==> config.mk <==
export PLATFORM = ihp-sg13g2
export DESIGN_NAME = gba_wait_ctrl
export DESIGN_NICKNAME = d
export VERILOG_FILES = /design/src/rtl/gba_wait_ctrl.sv
export SDC_FILE = /design/constraint.sdc
export NUM_CORES = 1
export LEC_CHECK = 0
export ABC_CLOCK_PERIOD_IN_PS = 2000
export BUFFER_PORTS_ARGS = -buffer_cell sg13g2_buf_1
export CAP_MARGIN = 10
export CORE_MARGIN = 22
export CORE_UTILIZATION = 35
export CTS_BUF_LIST = sg13g2_buf_4
export DETAILED_ROUTE_END_ITERATION = 10
export PLACE_DENSITY_LB_ADDON = 0.1
export SLEW_MARGIN = 10
export SYNTH_ARGS = -nofsm -noshare
export SYNTH_HDL_FRONTEND = slang
export SYNTH_SLANG_ARGS = --single-unit
==> constraint.sdc <==
create_clock -name clk -period 2 [get_ports clk]
set_input_delay 0.4 -clock clk [delete_from_list [all_inputs] [get_ports clk]]
set_output_delay 0.4 -clock clk [all_outputs]
set_load 0.05 [all_outputs]
==> src/rtl/gba_wait_ctrl.sv <==
// Wait-state generator: classifies bus accesses as sequential/non-sequential and stalls the CPU.
// Optional statistics counters are built only when GBA_WAIT_STATS_EN is defined.
module gba_wait_ctrl #(
   parameter int NUM_REGIONS    = 16,
   parameter int REGION_SHIFT   = 24,
   parameter int CNT_W          = 3,
   parameter int SEQ_BOUND_BITS = 17,
   localparam int RW = (NUM_REGIONS > 1) ? $clog2(NUM_REGIONS) : 1
) (
   input  logic                         clk,
   input  logic                         rst,
   input  logic                         req,
   input  logic [31:0]                  addr,
   input  logic [1:0]                   size,
   input  logic                         write,
   input  logic [NUM_REGIONS*CNT_W-1:0] n_wait,
   input  logic [NUM_REGIONS*CNT_W-1:0] s_wait,
   input  logic [NUM_REGIONS-1:0]       ro_mask,
   output logic                         pause,
   output logic                         abort,
   output logic                         seq,
   output logic [RW-1:0]                region,
   output logic [31:0]                  stat_acc,
   output logic [31:0]                  stat_seq,
   output logic [31:0]                  stat_stall
);

   localparam logic [1:0] MEM_SIZE_BYTE = 2'd0;
   localparam logic [1:0] MEM_SIZE_HALF = 2'd1;
   localparam logic [1:0] MEM_SIZE_RESR = 2'd3;

   typedef enum logic {IDLE, WAIT} state_t;

   state_t            state_q, state_d;
   logic [CNT_W-1:0]  cnt_q, cnt_d;
   logic              pause_q, pause_d;
   logic              abort_q, abort_d;
   logic              seq_q, seq_d;
   logic [RW-1:0]     region_q, region_d;
   logic              prev_valid_q, prev_valid_d;
   logic [31:0]       prev_addr_q, prev_addr_d;
   logic [1:0]        prev_size_q, prev_size_d;
   logic              prev_write_q, prev_write_d;
   logic [RW-1:0]     prev_region_q, prev_region_d;

   logic              accept;
   logic              acc_seq;
   logic              acc_illegal;
   logic [RW-1:0]     acc_region;
   logic [31:0]       step;
   logic [CNT_W-1:0]  w_sel;

   always_comb begin
      acc_region = addr[REGION_SHIFT +: RW];
      case (size)
         MEM_SIZE_BYTE: step = 32'd1;
         MEM_SIZE_HALF: step = 32'd2;
         default:       step = 32'd4;
      endcase
      // Reserved-size accesses never chain; they abort anyway.
      acc_seq = prev_valid_q && (size != MEM_SIZE_RESR) &&
                (acc_region == prev_region_q) && (write == prev_write_q) &&
                (size == prev_size_q) && (addr == prev_addr_q + step) &&
                (addr[SEQ_BOUND_BITS-1:0] != '0);
      acc_illegal = (size == MEM_SIZE_RESR) || (write && ro_mask[acc_region]);
      if (acc_illegal)
         w_sel = '0;
      else if (acc_seq)
         w_sel = s_wait[int'(acc_region)*CNT_W +: CNT_W];
      else
         w_sel = n_wait[int'(acc_region)*CNT_W +: CNT_W];
      accept = req && !pause_q && (state_q == IDLE);
   end

   always_comb begin
      state_d       = state_q;
      cnt_d         = cnt_q;
      pause_d       = pause_q;
      abort_d       = 1'b0;
      seq_d         = seq_q;
      region_d      = region_q;
      prev_valid_d  = prev_valid_q;
      prev_addr_d   = prev_addr_q;
      prev_size_d   = prev_size_q;
      prev_write_d  = prev_write_q;
      prev_region_d = prev_region_q;
      case (state_q)
         IDLE: begin
            if (accept) begin
               abort_d       = acc_illegal;
               seq_d         = acc_seq;
               region_d      = acc_region;
               prev_valid_d  = 1'b1;
               prev_addr_d   = addr;
               prev_size_d   = size;
               prev_write_d  = write;
               prev_region_d = acc_region;
               if (w_sel != '0) begin
                  state_d = WAIT;
                  cnt_d   = w_sel;
                  pause_d = 1'b1;
               end
            end
         end
         WAIT: begin
            cnt_d = cnt_q - 1'b1;
            if (cnt_q == CNT_W'(1)) begin
               state_d = IDLE;
               pause_d = 1'b0;
            end
         end
         default: begin
            state_d = IDLE;
            pause_d = 1'b0;
         end
      endcase
   end

   always_ff @(posedge clk) begin
      if (rst) begin
         state_q       <= IDLE;
         cnt_q         <= '0;
         pause_q       <= 1'b0;
         abort_q       <= 1'b0;
         seq_q         <= 1'b0;
         region_q      <= '0;
         prev_valid_q  <= 1'b0;
         prev_addr_q   <= '0;
         prev_size_q   <= '0;
         prev_write_q  <= 1'b0;
         prev_region_q <= '0;
      end else begin
         state_q       <= state_d;
         cnt_q         <= cnt_d;
         pause_q       <= pause_d;
         abort_q       <= abort_d;
         seq_q         <= seq_d;
         region_q      <= region_d;
         prev_valid_q  <= prev_valid_d;
         prev_addr_q   <= prev_addr_d;
         prev_size_q   <= prev_size_d;
         prev_write_q  <= prev_write_d;
         prev_region_q <= prev_region_d;
      end
   end

   assign pause  = pause_q;
   assign abort  = abort_q;
   assign seq    = seq_q;
   assign region = region_q;

`ifdef GBA_WAIT_STATS_EN
   logic [31:0] stat_acc_q, stat_acc_d;
   logic [31:0] stat_seq_q, stat_seq_d;
   logic [31:0] stat_stall_q, stat_stall_d;

   // Saturating counters; stall counts each cycle in which pause was presented.
   always_comb begin
      stat_acc_d   = stat_acc_q;
      stat_seq_d   = stat_seq_q;
      stat_stall_d = stat_stall_q;
      if (accept && (stat_acc_q != 32'hFFFF_FFFF))
         stat_acc_d = stat_acc_q + 32'd1;
      if (accept && acc_seq && (stat_seq_q != 32'hFFFF_FFFF))
         stat_seq_d = stat_seq_q + 32'd1;
      if (pause_q && (stat_stall_q != 32'hFFFF_FFFF))
         stat_stall_d = stat_stall_q + 32'd1;
   end

   always_ff @(posedge clk) begin
      if (rst) begin
         stat_acc_q   <= '0;
         stat_seq_q   <= '0;
         stat_stall_q <= '0;
      end else begin
         stat_acc_q   <= stat_acc_d;
         stat_seq_q   <= stat_seq_d;
         stat_stall_q <= stat_stall_d;
      end
   end

   assign stat_acc   = stat_acc_q;
   assign stat_seq   = stat_seq_q;
   assign stat_stall = stat_stall_q;
`else
   assign stat_acc   = '0;
   assign stat_seq   = '0;
   assign stat_stall = '0;
`endif

endmodule

---- Yosys cells after proc, flatten, opt, wreduce, memory -nomap -nowiden ----
Cells that the tools add are included.
storage, ports and cells
  register bits ........................... 47
  latch bits .............................. 0
  memory bits (writable) .................. 0
  bits in read-only memories .............. 0
  logic and storage cells ................. 63
  memories ................................ 0
cells by class
  add/subtract/negate cells ............... 2
  $mul .................................... 1
  divide/modulo/power cells ............... 0
  $lt $le $gt $ge ......................... 1
  equality and inequality tests ........... 11
  shift operators ......................... 2
  muxes and demuxes ....................... 16
  bitwise logic cells ..................... 2
  reductions and logical operators ........ 18
operator list
  cell                   number
  $shiftx A48 B32 Y3     1
  $shiftx A48 B7 Y3      1
  $add A32 B32 Y32       1
  $eq A32 B32 Y1         1
  $reduce_bool A17 Y1    1
  $mux W3                4
  $pmux W3 S2            2
  $logic_and A1 B1 Y1    9
  $mux W1                7
  $mul A4 B2 Y6 const B  1
  $lt A4 B5 Y1 const B   1
  $bmux W1 S4            1
  $eq A4 B4 Y1           1
  $ne A2 B1 Y1 const B   2
  $ne A2 B2 Y1 const B   2
  $pmux W1 S2            2
  $reduce_and A2 Y1      2
  $eq A3 B1 Y1 const B   1
  $reduce_and A3 Y1      1
  $reduce_bool A3 Y1     1
  $reduce_or A3 Y1       1
  $sub A3 B1 Y3 const B  1
  $eq A2 B1 Y1 const B   1
  $eq A2 B2 Y1           1
  6 further kinds        7

---- Logic depth before layout (Yosys ltp) ----
Gate-level depths: netlist of run 1.
  word-level depth ........................ 13
  gate-level depth with buffers ........... 12
  depth with buffers taken out ............ 9

---- Worst setup path before layout of run 1 ----
Ideal clock, no wire load.
  path kind ............................... input-to-reg
  from .................................... input size[1]
  to ...................................... register pause_q (netlist: pause)
  arrival time ............................ 1.948 ns
  setup slack ............................. -0.087 ns
  stages .................................. 12
  path buffers ............................ 3
  path through ............................ buf_4 > o21ai_1 > nor4_2 > and3_1 > buf_8 > mux2_1 > a221oi_1 > nor4_2 > buf_8 > mux2_2 > or2_1 > a221oi_1
between the ends
  word-level cells in the longest chain between the ends .. 12
  elaborated cells on any way between the ends .. 20
  those cells by class .................... add/sub (1); eq/ne (6); mux (3); reduce/logical (10)
ends and longest elaborated chain
  what                                                      RTL line  source
  from (decl)                                               14        input logic [1:0] size,
  branches (longest 8 deep; another with $add A32 B32 Y32)  --
  $mux W3 (*)                                               66        if (acc_illegal)
  $reduce_bool A3 Y1 (*)                                    98        if (w_sel != '0) begin
  $ne A2 B1 Y1 (no line) (*)                                --
  $reduce_and A3 Y1 (no line) (*)                           --
  to (signal assigned)                                      135       pause_q <= pause_d;
  to (decl)                                                 36        logic pause_q, pause_d;
Mark *: on every way between the ends.
A chain may end at the register's enable or synchronous reset.

---- Final worst setup path of run 1 ----
  from .................................... register prev_addr_q[11]
  to ...................................... register pause_q (netlist: pause)
between the ends
  word-level cells in the longest chain between the ends .. 9
ends and longest elaborated chain
  what                               RTL line  source
  from (decl)                        41        logic [31:0] prev_addr_q, prev_addr_d;
  from (signal assigned)             140       prev_addr_q <= prev_addr_d;
  $add A32 B32 Y32                   63        (size == prev_size_q) && (addr == prev_addr_q + step) &&
  $eq A32 B32 Y1                     63
  $logic_and A1 B1 Y1 (2 in series)  63
  $mux W3                            68        else if (acc_seq)
  $mux W3                            66
  $reduce_bool A3 Y1                 98
  $ne A2 B1 Y1 (no line)             --
  $reduce_and A3 Y1 (no line)        --
Every way passes these cells.

==> metrics list, run 1 <==
* Type of element capturing the critical path: flip-flop
- In this design, the stage delay of the slowest critical-path cell is 0.20 ns.
- Routability-driven placement finished with a final weighted congestion of 0.700.
- The floorplan step defined a core boundary enclosing 22100 um2.
* Post-route ant nets: 0
- Number of buffers on the longest clock path: 2
- Register with the most flip-flops: prev_addr_q
* Detail-routed net length per standard cell: 28.1 um
- Routed wire length: 23100 um
- Pwr dens: 253 nW/um2
* Number of DRC markers after the initial detailed-route iteration: 177
- The number of max-fanout violations in the final report is 0.
- DRC: 0
* CTS tree: done
* Post-synth design cell area: 7910 um2
- Largest register FFs: 32
- Routed via count: 4214
* Synthesized area per cell: 14.5 um2
- Crit path max fanout: 5
* Number of cells traversed by the worst hold path: 2
- Count of input and output buffers: 156
- In this run the cell area measured after placement is 9620 um2.
- Using the TritonRoute via totals, the vias-per-cell ratio works out to 5.13.
- The die covers 37800 um2.
* Slowest stage cell, crit path: sg13g2_dfrbpq_2
- Number of warning messages in the yosys log: 1
- Worst hold path type: reg2reg
- Yosys attributes the largest share of cell area to sg13g2_dfrbpq_1 (27%), sg13g2_mux4_1 (17%), sg13g2_buf_1 (11%), sg13g2_nand2_1 (7.1%), sg13g2_a21oi_1 (4.6%).
- In this run the top signal layer used is Metal4.
- Clk slew on worst S/H paths: 0.05 ns
- CTS hold repair buffers: 0
- Metal4 wirelength from detailed routing: 236 um
- In this run the tightest slew margin relative to its limit is 0.864.
- The number of cells on the worst reg-to-reg path is 12.
* Number of global-route vias before repair: 4683
- Once detailed placement completed, the half-perimeter wirelength came to 20500 um.
- Cell accounting for the most synthesized area: sg13g2_dfrbpq_1
* Worst R2R Setup Slack: 0.006 ns
- The first detailed-routing pass ran for 4 iterations.
* Required time of the critical path: 2.10 ns
- The clock arrives with 0.00749 ns of skew.
* Global routing usage summed across all routing layers: 0.0816
- Total overflow reported by the global router: 0
* Static leakage power: 795 nW
- Fmax achieved: 502 MHz
- Startpoint type of the worst setup path: flip-flop
* Run status: complete, no violations
* Min Hold Slack: 0.294 ns
- Hold Startpoint: prev_valid_q
- Cell type group with the largest total delay on the critical path: simple AND/OR/NAND/NOR gates
* Largest net degree at the start of global routing: 9
* Endpoint of the most critical register-to-register path: pause
* First-pass GRT wire length: 33600 um
* Worst-Skew Late Latency: 0.25 ns
- The largest registers in the layout are prev_addr_q x32, cnt_q x3, prev_size_q x2.
- The floorplan has 39 rows.
- WP data arrival: 2.10 ns
* Register bit count reported by yosys: 43
* Chip width: 194 um
* Min Clock Period, post-route: 1.99 ns
- The number of antenna violations at the first check in global routing was 0.
- Predominant post-synthesis flop cell: sg13g2_dfrbpq_1
- Synthesis instantiated 37 different standard cells from the library.
- Max-cap check violation count: 0
- Portion of synthesized cell area occupied by the leading cell type: 0.266
* Final hold violations: 0
* Final instance area: 9900 um2
* Cell Chain, Critical Path: nand4_1 > nor4_2 > buf_2 > and3_2 > buf_1 > mux2_2 > o21ai_1 > nor4_2 > buf_2 > mux2_2 > or2_1 > a221oi_1
- The number of buffers and inverters on the critical path is 3.
- The number of antenna diodes in the final layout is 0.
- Number of nets at the end of the flow: 969
* Setup violations, final: 0
- Sequential fraction of the synthesis area: 0.266
- After detailed routing, the Metal3 layer carries 12200 um of wire.
- Of the available clock period, the critical path in the final layout requires 0.997.
* Gate count of the mapped netlist: 545
* Worst Hold End: prev_valid_q
* Maximum ir drop on the vdd rail: 2.77 mV
- The clock drives 43 sinks.
- The worst register-to-register path begins at prev_addr_q[11].
* Cell at the root of the clock tree: sg13g2_buf_4
- The floorplan step set the die height to 194 um.
* Post-Route Setup TNS: 0 ns
- The initial utilization of the core area, before any placement, comes to 0.357.
- For the pin with the worst max-slew slack, the measured transition is 0.340 ns.
- Unrepaired setup endpoints after global routing: true
* Number of buffers inserted during clock tree synthesis: 9
* Layout cell share with drive strength beyond 1: 0.0572
- After detailed routing, the wire length on Metal2 is 10600 um.
- Relative to the synthesized area, the layout overhead comes to 25.1%.
- Ports: 253
- Pins Over Slew Limit: 0
- The H-tree generated during clock tree synthesis spans 3 levels.
* Tap cells: 0
* Critical path type: reg2reg
where the power goes:
part / switching [mW] / internal (mW) / total [mW]
registers: 0.0411 / 1.26 / 1.30
logic: 0.500 / 0.305 / 0.805
clock network: 0.221 / 0.173 / 0.395
layout make-up:
cell class                      instances  area [um2]
Fill cell                            1410       12300
Multi-Input combinational cell        350        4580
Sequential cell                        43        2110
Timing Repair Buffer                  260        1960
Tie cell                              139        1010
Clock buffer                            9         131
Inverter                               16        87.1
Clock inverter                          5        27.2
metrics by stage:
| step | setup WS (ns) | cells | utilization | total power [mW] |
|---|---|---|---|---|
| after global placement | -0.216 | 801 | 0.434 | 2.09 |
| final | 0.00606 | 822 | 0.447 | 2.50 |
| after global routing | -0.0953 | 822 | 0.447 | 2.64 |
| after detailed placement | -0.273 | 801 | 0.434 | 2.10 |
| after floorplan | -0.0449 | 682 | - | 1.95 |
| after CTS | -0.00154 | 817 | 0.442 | 2.50 |
kinds of logic (layout without fill, tap and decap cells):
| kind of cell | Yosys count | count (layout) | share of synthesized area |
|---|---|---|---|
| AND/OR/NAND/NOR | 197 | 197 | 0.222 |
| buffers and inverters | 150 | 290 | 0.159 |
| AO/OA/AOI/OAI | 73 | 73 | 0.0908 |
| multiplexers | 51 | 51 | 0.206 |
| flip-flops | 43 | 43 | 0.266 |
| XOR/XNOR | 29 | 29 | 0.0532 |
| other | 2 | 139 | 0.00183 |
synthesized netlist by cell type (10+ instances only):
| cell | count |
|---|---|
| sg13g2_nand3_1 | 15 |
| sg13g2_nor3_1 | 14 |
| sg13g2_nand2b_1 | 15 |
| sg13g2_nor2_1 | 17 |
| sg13g2_dfrbpq_1 | 43 |
| sg13g2_mux2_1 | 11 |
| sg13g2_inv_1 | 16 |
| sg13g2_nand4_1 | 10 |
| sg13g2_a21oi_1 | 40 |
| sg13g2_nor2b_1 | 12 |
| sg13g2_xnor2_1 | 20 |
| sg13g2_o21ai_1 | 16 |
| sg13g2_mux4_1 | 35 |
| sg13g2_buf_1 | 120 |
| sg13g2_nand2_1 | 77 |
timing repair:
action	4_1_cts	5_1_grt
pin swaps	6	12
endpoints found under the setup margin	4	5
setup buffers	2	6
resized for setup	3	10
how the worst max path moves through the flow:
stage	from	end	cells past startpoint
6_report	prev_addr_q[11]	pause	12
5_1_grt	prev_addr_q[11]	pause	12
4_1_cts	prev_addr_q[14]	pause	11
3_5_place_dp	size[1]	cnt_q[0]	13
3_3_place_gp	size[1]	cnt_q[0]	13
2_1_floorplan	size[1]	pause	12
cells in the final DEF, fill, tap and decap left out, types with 12 or more instances in the layout:
cell type | netlist | routed
sg13g2_buf_1 | 120 | 243
sg13g2_tielo | 1 | 96
sg13g2_nand2_1 | 77 | 76
sg13g2_tiehi | 1 | 43
sg13g2_dfrbpq_1 | 43 | 41
sg13g2_a21oi_1 | 40 | 38
sg13g2_mux4_1 | 35 | 35
sg13g2_inv_1 | 16 | 21
sg13g2_xnor2_1 | 20 | 20
sg13g2_nor2_1 | 17 | 17
sg13g2_o21ai_1 | 16 | 16
sg13g2_nand2b_1 | 15 | 15
sg13g2_nand3_1 | 15 | 15
sg13g2_buf_2 | 3 | 13
sg13g2_nor2b_1 | 12 | 12
per-layer routing:
layer,GRT usage,up-vias
Metal5,0,-
Metal4,0,0
Metal3,0.152,29
Metal2,0.176,1903
Metal1,-,2282
worst reg2reg max path, stage delays in order, from the launching register on:
cell and delay [ns]:
sg13g2_dfrbpq_2 0.20, sg13g2_nand4_1 0.18, sg13g2_nor4_2 0.17, sg13g2_buf_2 0.13, sg13g2_and3_2 0.17, sg13g2_buf_1 0.09
sg13g2_mux2_2 0.11, sg13g2_o21ai_1 0.08, sg13g2_nor4_2 0.13, sg13g2_buf_2 0.14, sg13g2_mux2_2 0.20, sg13g2_or2_1 0.12
sg13g2_a221oi_1 0.13
Power figures use the tool's default switching activity.
==> inputs of run 2 (changes only) <==
--- a/config.mk
+++ b/config.mk
@@ -5,11 +5,11 @@
 export SDC_FILE = /design/constraint.sdc
 export NUM_CORES = 1
 export LEC_CHECK = 0
-export ABC_CLOCK_PERIOD_IN_PS = 2000
+export ABC_CLOCK_PERIOD_IN_PS = 1600
 export BUFFER_PORTS_ARGS = -buffer_cell sg13g2_buf_1
 export CAP_MARGIN = 10
 export CORE_MARGIN = 22
-export CORE_UTILIZATION = 35
+export CORE_UTILIZATION = 45
 export CTS_BUF_LIST = sg13g2_buf_4
 export DETAILED_ROUTE_END_ITERATION = 10
 export PLACE_DENSITY_LB_ADDON = 0.1
==> constraint.sdc (replaced) <==
create_clock -name clk -period 1.6 [get_ports clk]
set_input_delay 0.32 -clock clk [delete_from_list [all_inputs] [get_ports clk]]
set_output_delay 0.32 -clock clk [all_outputs]
set_load 0.05 [all_outputs]
==> run 2 against run 1 <==
The run now ends with setup timing unresolved. Core utilization up 15 points. Worst setup slack worse by 0.35 ns. Worst hold slack worse by 0.0061 ns. Sequential cell count unchanged. Combinational power up 32%. Critical path depth unchanged. Critical endpoint unchanged.
==> metrics list, run 2 (same netlist as run 1, synthesis figures left out) <==
- The minimum setup slack after placement was -0.565 ns (-0.292 ns).
* Post-Layout Cell Count: 867 (+5.5%)
- Routed via count: 4378 (+3.9%)
- The final-report hold violation count is 0 (unchanged).
* Most common cell after layout, fill and taps aside: sg13g2_buf_1
* Length of the first detailed-routing pass in iterations: 4 (unchanged)
- Die Footprint: 31200 um2 (-17%)
- Tap cells: 0 (unchanged)
- Relative to the synthesized area, the layout overhead comes to 28.9%.
- Worst slew margin relative to its limit: 0.889 (+0.0242)
* Hold Startpoint: addr[29]
- Post-Route Setup TNS: -1.73 ns (-1.73 ns)
- Logic depth of the worst register-to-register path: 12 (unchanged)
- The worst hold path terminates at prev_addr_q[29].
- Required time of the critical path: 1.69 ns (-0.41 ns)
* Amount of wire on Metal3 after detailed routing: 11300 um (-7.6%)
* First-pass GRT wire length: 33900 um (+0.92%)
- The number of placed instances, taps included came to 847 (+5.7%).
- The total clock buffers created by CTS was 9 (unchanged).
- The maximum level of the CTS H-tree came to 3 (unchanged).
- DRC: 0 (unchanged)
- The placement row count is 34 (-13%).
* Worst hold path type: in2reg
- RePlAce Congestion: 0.704 (+0.54%)
- Chip width: 177 um (-9.1%)
* Sw power: 0.944 mW (+24%)
* Post-route ant nets: 0 (unchanged)
- Total overflow reported by the global router: 0 (unchanged)
- Starting density of the core: 0.465 (+0.107)
- The worst setup path is of the reg2reg kind.
- The count of endpoints failing setup in the final report came to 6 (+6).
- Maximum ir drop on the vdd rail: 5.86 mV (+110%)
- The post-route clock period utilization came to 1.21 (+0.218).
- Area inside the core boundary: 17000 um2 (-23%)
- Detail-routed net length per standard cell: 26.4 um (-6.2%)
- Count of input and output buffers: 156 (unchanged)
* Crit path max fanout: 3 (-2)
* Number of nets at the end of the flow: 1014 (+4.6%)
- Register with the most flip-flops: prev_addr_q
- The flip-flop count of the largest register after layout came to 32 (unchanged).
* Run status: finished with violations
* Worst R2R Setup Slack: -0.34 ns (-0.35 ns)
- Type of element capturing the critical path: flip-flop
- Total internal power: 2.20 mW (+27%)
- Max-cap check violation count: 0 (unchanged)
* Number of cells traversed by the worst hold path: 3 (+1)
- Endpoint of the most critical register-to-register path: pause
* WP data arrival: 2.04 ns (-0.06 ns)
- Global routing usage summed across all routing layers: 0.0980 (+0.0164)
- Largest net degree at the start of global routing: 9 (unchanged)
- Routed wire length: 22800 um (-1.1%)
- The standby leakage power came to 462 nW (-42%).
- Min Hold Slack: 0.288 ns (-0.00613 ns)
- Total power consumption of the routed design: 3.15 mW (+26%)
- The number of max-fanout violations in the final report was 0 (unchanged).
- Number of antenna violations at the first check in global routing: 0 (unchanged)
- The worst setup path is launched from a flip-flop.
- Sequential share of power: 0.515 (-0.005)
* Count of filler cells inserted in the layout: 970 (-31%)
- The combinational cell fraction of total power came to 0.336 (+0.014).
- Number of DRC markers after the initial detailed-route iteration: 202 (+14%)
- The achievable frequency was 515 MHz (+2.6%).
- Final instance area: 10200 um2 (+3.0%)
- Worst-margin pin slew: 0.280 ns (-0.0607 ns)
* Ports: 253 (unchanged)
- The worst setup margin came to -0.344 ns (-0.350 ns).
- The area of the multi-input gates was 4540 um2 (-0.75%).
- Worst-Skew Late Latency: 0.24 ns (about the same)
* Min Clock Period, post-route: 1.94 ns (-0.0504 ns)
- Biggest registers after layout: prev_addr_q x32, cnt_q x3, prev_size_q x2
* Number of global-route vias before repair: 4731 (+1.0%)
- Worst R2R Start: prev_addr_q[14]
* TritonCTS sink count: 43 (unchanged)
- Pins Over Slew Limit: 0 (unchanged)
- The clock tree skew after final layout was 0.00667 ns (-0.000821 ns).
- The length of routed Metal4 wiring came to 448 um (+90%).
- Die extent in y: 177 um (-9.1%)
- The final core utilization came to 0.599 (+0.152).
- Unrepaired setup endpoints after global routing: true
- Cell at the root of the clock tree: sg13g2_buf_4
* CTS tree: done
* Clk slew on worst S/H paths: 0.05 ns (about the same)
- Antenna diode count: 0 (unchanged)
* Placed instance area: 9980 um2 (+3.8%)
- Register area: 2110 um2 (about the same)
- The number of buffers on the longest clock path was 2 (unchanged).
* Number of vias per cell after detailed routing: 5.05 (-1.5%)
- Detailed Place HPWL: 20400 um (-0.39%)
* Wl on Metal2: 11100 um (+4.1%)
- The fraction of power consumed by the clock network was 0.150 (-0.008).
- The power density of the placed cells was 309 nW/um2 (+22%).
* Net Sw Frac: 0.300 (-0.00458)
- Violated checks: setup timing
- Most frequent cells in the layout: sg13g2_buf_1 (281), sg13g2_tielo (96), sg13g2_nand2_1 (77)
- Layout cell share with drive strength beyond 1: 0.0554 (-0.00181)
## run 2: area by class of cell
cell class,count,share of cell area
repair buffers,305,0.225
inverters,16,0.00854
clock buffers,9,0.0128
multi-input cells,350,0.445
clock inverters,5,0.00267
flip-flops and latches,43,0.207
tie cells,139,0.0990
## run 2: power by group through the flow
stage,Combinational (mW),Clock [mW],Sequential [mW]
after floorplan,0.799,0,1.64
after global placement,1.02,0,1.64
after detailed placement,1.03,0,1.64
after CTS,1.04,0.492,1.62
after global routing,1.15,0.529,1.63
final,1.06,0.470,1.62
## run 2: critical path, stage by stage, from the launching register on
cell and delay, ns:
sg13g2_dfrbpq_1 0.19, sg13g2_nand4_1 0.17, sg13g2_nor4_2 0.20, sg13g2_buf_2 0.14
sg13g2_buf_2 0.08, sg13g2_a22oi_1 0.08, sg13g2_nor3_2 0.08, sg13g2_nand4_1 0.15
sg13g2_nor4_2 0.16, sg13g2_buf_2 0.12, sg13g2_mux2_2 0.18, sg13g2_or2_1 0.12
sg13g2_a221oi_1 0.13
## run 2: metal layers
| layer | track usage | share of wire | up-vias |
|---|---|---|---|
| Metal4 | 0.000876 | 0.020 | 2 |
| Metal5 | 0 | 0.0011 | - |
| Metal3 | 0.169 | 0.50 | 59 |
| Metal1 | - | - | 2375 |
| Metal2 | 0.229 | 0.48 | 1942 |
## run 2: worst max-delay path by stage
stage / endpoint / cells after the start / slack (ns) / startpoint
final: pause / 12 / -0.34 / prev_addr_q[14]
after global routing: cnt_q[0] / 12 / -0.50 / prev_addr_q[5]
after CTS: cnt_q[0] / 12 / -0.35 / prev_addr_q[5]
after detailed placement: pause / 11 / -0.56 / size[1]
after global placement: cnt_q[1] / 12 / -0.47 / size[1]
after floorplan: pause / 12 / -0.36 / size[1]
## run 2: repair_timing
action	4_1_cts	5_1_grt
setup buffers	5	1
gates resized for setup	3	3
endpoints found under the hold margin	0	0
hold buffers	0	0
endpoints found under the setup margin	6	6
pin swaps	8	2
==> inputs of run 3 (changes only) <==
--- a/config.mk
+++ b/config.mk
@@ -6,14 +6,13 @@
 export NUM_CORES = 1
 export LEC_CHECK = 0
 export ABC_CLOCK_PERIOD_IN_PS = 1600
-export BUFFER_PORTS_ARGS = -buffer_cell sg13g2_buf_1
+export BUFFER_PORTS_ARGS = -buffer_cell sg13g2_buf_2
 export CAP_MARGIN = 10
 export CORE_MARGIN = 22
 export CORE_UTILIZATION = 45
 export CTS_BUF_LIST = sg13g2_buf_4
 export DETAILED_ROUTE_END_ITERATION = 10
 export PLACE_DENSITY_LB_ADDON = 0.1
-export SLEW_MARGIN = 10
 export SYNTH_ARGS = -nofsm -noshare
 export SYNTH_HDL_FRONTEND = slang
 export SYNTH_SLANG_ARGS = --single-unit
==> run 3 against run 2 <==
The flow still finishes with violations (setup timing). Sequential cell count unchanged. Cell area rose by 4.4%. Count of clock-buffer cells in the layout unchanged. Core utilization is 2.7 points higher. Global-route usage grew 0.29 points. Clock skew rose by 0.0022 ns. Clock power rose by 2%. Wire length rose by 4.2%. Non-clock buffer count increased by 14. Critical path type unchanged.
==> metrics list, run 3 (same netlist as run 1, synthesis figures left out) <==
* Type of element capturing the critical path: flip-flop
* Worst-margin pin slew: 0.243 ns (-0.0370 ns)
- The number of max-fanout violations in the final report came to 0 (unchanged).
* Placement Rows: 34 (unchanged)
* Final instance area: 10600 um2 (+4.4%)
* Starting density of the core: 0.465 (unchanged)
* Startpoint type of the worst setup path: flip-flop
- The post-detailed-placement cell area came to 10400 um2 (+3.9%).
* Cell at the root of the clock tree: sg13g2_buf_4
* Critical path type: reg2reg
* Number of nets at the end of the flow: 1028 (+1.4%)
- The length in cells of the worst reg-to-reg path came to 13 (+1).
* Routed wire length: 23800 um (+4.2%)
- The internal reg-to-reg setup slack was -0.40 ns (-0.05 ns).
- Register area: 2110 um2 (unchanged)
- Routed via count: 4530 (+3.5%)
- The required time of the worst setup path came to 1.73 ns (+0.04 ns).
- The largest registers in the layout are prev_addr_q x32, cnt_q x3, prev_size_q x2.
- In this run the worst hold path is classified as in2reg.
* Number of global-route vias before repair: 4884 (+3.2%)
- The routability congestion estimate was 0.694 (-1.4%).
- Area inside the core boundary: 17000 um2 (unchanged)
* Most frequent cells in the layout: sg13g2_buf_2 (172), sg13g2_buf_1 (140), sg13g2_tielo (96)
- CTS tree: done
* Die extent in y: 177 um (unchanged)
- Multi-input logic area: 4550 um2 (+0.20%)
- Pins Over Slew Limit: 0 (unchanged)
- Number of DRC markers after the initial detailed-route iteration: 234 (+16%)
* Static leakage power: 444 nW (-3.8%)
* Length of the first detailed-routing pass in iterations: 4 (unchanged)
- Total overflow reported by the global router: 0 (unchanged)
- The number of violations of the max-capacitance limit is 0 (unchanged).
- The checks that failed: setup timing.
* Crit path max fanout: 5 (+2)
- Number of buffers on the longest clock path: 2 (unchanged)
- Pwr dens: 302 nW/um2 (-2.1%)
- DRC: 0 (unchanged)
- The first-pass GRT wire length was 34600 um (+2.0%).
* Hold Startpoint: rst
- Min Clock Period, post-route: 2.00 ns (+0.0515 ns)
- Tap cells: 0 (unchanged)
- The peak ir drop on the vdd network came to 3.67 mV (-37%).
- The post-route clock period utilization came to 1.25 (+0.0322).
- Post-route ant nets: 0 (unchanged)
- The achievable frequency came to 501 MHz (-2.6%).
- Number of antenna violations at the first check in global routing: 0 (unchanged)
- Global routing usage summed across all routing layers: 0.101 (+0.00292)
- The full die area was 31200 um2 (unchanged).
- Final setup margin: -0.395 ns (-0.0515 ns)
- Count of filler cells inserted in the layout: 965 (-0.52%)
* Worst R2R Start: prev_addr_q[11]
- The register with the most flip-flops in the final layout is prev_addr_q.
- Final hold violations: 0 (unchanged)
- Largest register FFs: 32 (unchanged)
- Endpoint of the most critical register-to-register path: cnt_q[1]
- Number of vias per cell after detailed routing: 5.14 (+1.8%)
- The clock network latency to the later pin of the worst-skew pair is 0.24 ns (about the same).
- Detailed Place HPWL: 20800 um (+1.9%)
- Run status: finished with violations
- Worst slew margin relative to its limit: 0.903 (+0.0147)
- Post-Route Setup TNS: -2.10 ns (-0.375 ns)
* Clock Skews: 0.00889 ns (+0.00221 ns)
* WP data arrival: 2.12 ns (+0.08 ns)
- The proportion of layout cells with a drive suffix above 1 came to 0.233 (+0.177).
- Most common cell after layout, fill and taps aside: sg13g2_buf_2
- The cell depth of the worst min-delay path came to 2 (-1).
- The maximum number of pins on one net before global-route repair came to 9 (unchanged).
- Worst Hold End: seq
- Relative to the synthesized area, the layout overhead comes to 34.6%.
- The clock-pin slew of the registers on the worst-case setup and hold paths was 0.05 ns (about the same).
- The number of buffers inserted by port buffering came to 156 (unchanged).
- The number of hold buffers added after CTS is 0 (unchanged).
* # H-tree levels: 3 (unchanged)
* Setup violations, final: 6 (unchanged)
* Chip width: 177 um (unchanged)
* Number of buffers inserted during clock tree synthesis: 9 (unchanged)
* Detail-routed net length per standard cell: 27.0 um (+2.6%)
- The boundary pin count came to 253 (unchanged).
- The number of sinks driven by the clock tree was 43 (unchanged).
- Antenna diode count: 0 (unchanged)
- The final core utilization was 0.625 (+0.0266).
* Unrepaired setup endpoints after global routing: true
run 3: changes by cell type in the layout (fill, tap and decap cells not counted):
cell,previous run,this run
sg13g2_a21oi_1,39,38
sg13g2_a21oi_2,1,2
sg13g2_buf_1,281,140
sg13g2_buf_16,0,1
sg13g2_buf_2,21,172
sg13g2_buf_4,10,12
sg13g2_buf_8,2,3
sg13g2_nand2_1,77,76
sg13g2_nand2_2,1,2
run 3: stage by stage:
stage	instances	power, mW	setup WS (ns)	hold WS [ns]
final	881	3.21	-0.395	0.250
after global routing	881	3.36	-0.514	0.243
after CTS	879	3.21	-0.386	0.243
after detailed placement	853	2.73	-0.566	0.292
after global placement	853	2.70	-0.522	0.283
after floorplan	682	2.44	-0.365	0.270
run 3: routing by layer:
| layer | routed length (um) | global-route usage | up-vias | part of all wire |
|---|---|---|---|---|
| Metal1 | - | - | 2401 | - |
| Metal5 | 0 | 0 | - | 0 |
| Metal3 | 11900 | 0.178 | 97 | 0.50 |
| Metal2 | 11400 | 0.231 | 2032 | 0.48 |
| Metal4 | 486 | 0 | 0 | 0.020 |
run 3: cell type report:
class	count	share of cell area
multi-input cells	350	0.427
repair buffers	319	0.257
flip-flops and latches	43	0.198
tie cells	139	0.0947
clock buffers	9	0.0123
inverters	16	0.00818
clock inverters	5	0.00256
run 3: what timing repair did:
item                       4_1_cts  5_1_grt
setup buffers                   12        2
setup endpoints to repair        6        6
cloned                           0        0
pin swaps                        8        6
resized for setup                4        3
run 3: where the power goes:
group / switching (mW) / total [mW] / internal [mW]
logic: 0.656 / 1.12 / 0.461
clock network: 0.263 / 0.479 / 0.216
registers: 0.0428 / 1.62 / 1.58
run 3: critical path, stage by stage, from the launching register on:
cell	delay, ns
sg13g2_dfrbpq_2	0.20
sg13g2_nand4_1	0.17
sg13g2_buf_1	0.11
sg13g2_nor3_1	0.21
sg13g2_nand4_1	0.18
sg13g2_nand3b_1	0.08
sg13g2_nand4_1	0.17
sg13g2_nor4_2	0.17
sg13g2_buf_2	0.13
sg13g2_buf_8	0.08
sg13g2_buf_2	0.08
sg13g2_mux2_2	0.18
sg13g2_a22oi_1	0.08
sg13g2_o21ai_1	0.06
run 3: worst max path at each step:
stage | from | to | slack, ns | depth (start not counted)
after floorplan | size[1] | pause | -0.36 | 12
after global placement | size[1] | pause | -0.52 | 12
after detailed placement | size[1] | cnt_q[0] | -0.57 | 13
after CTS | prev_addr_q[5] | cnt_q[0] | -0.39 | 12
after global routing | prev_addr_q[11] | cnt_q[0] | -0.51 | 12
final | prev_addr_q[11] | cnt_q[1] | -0.40 | 13
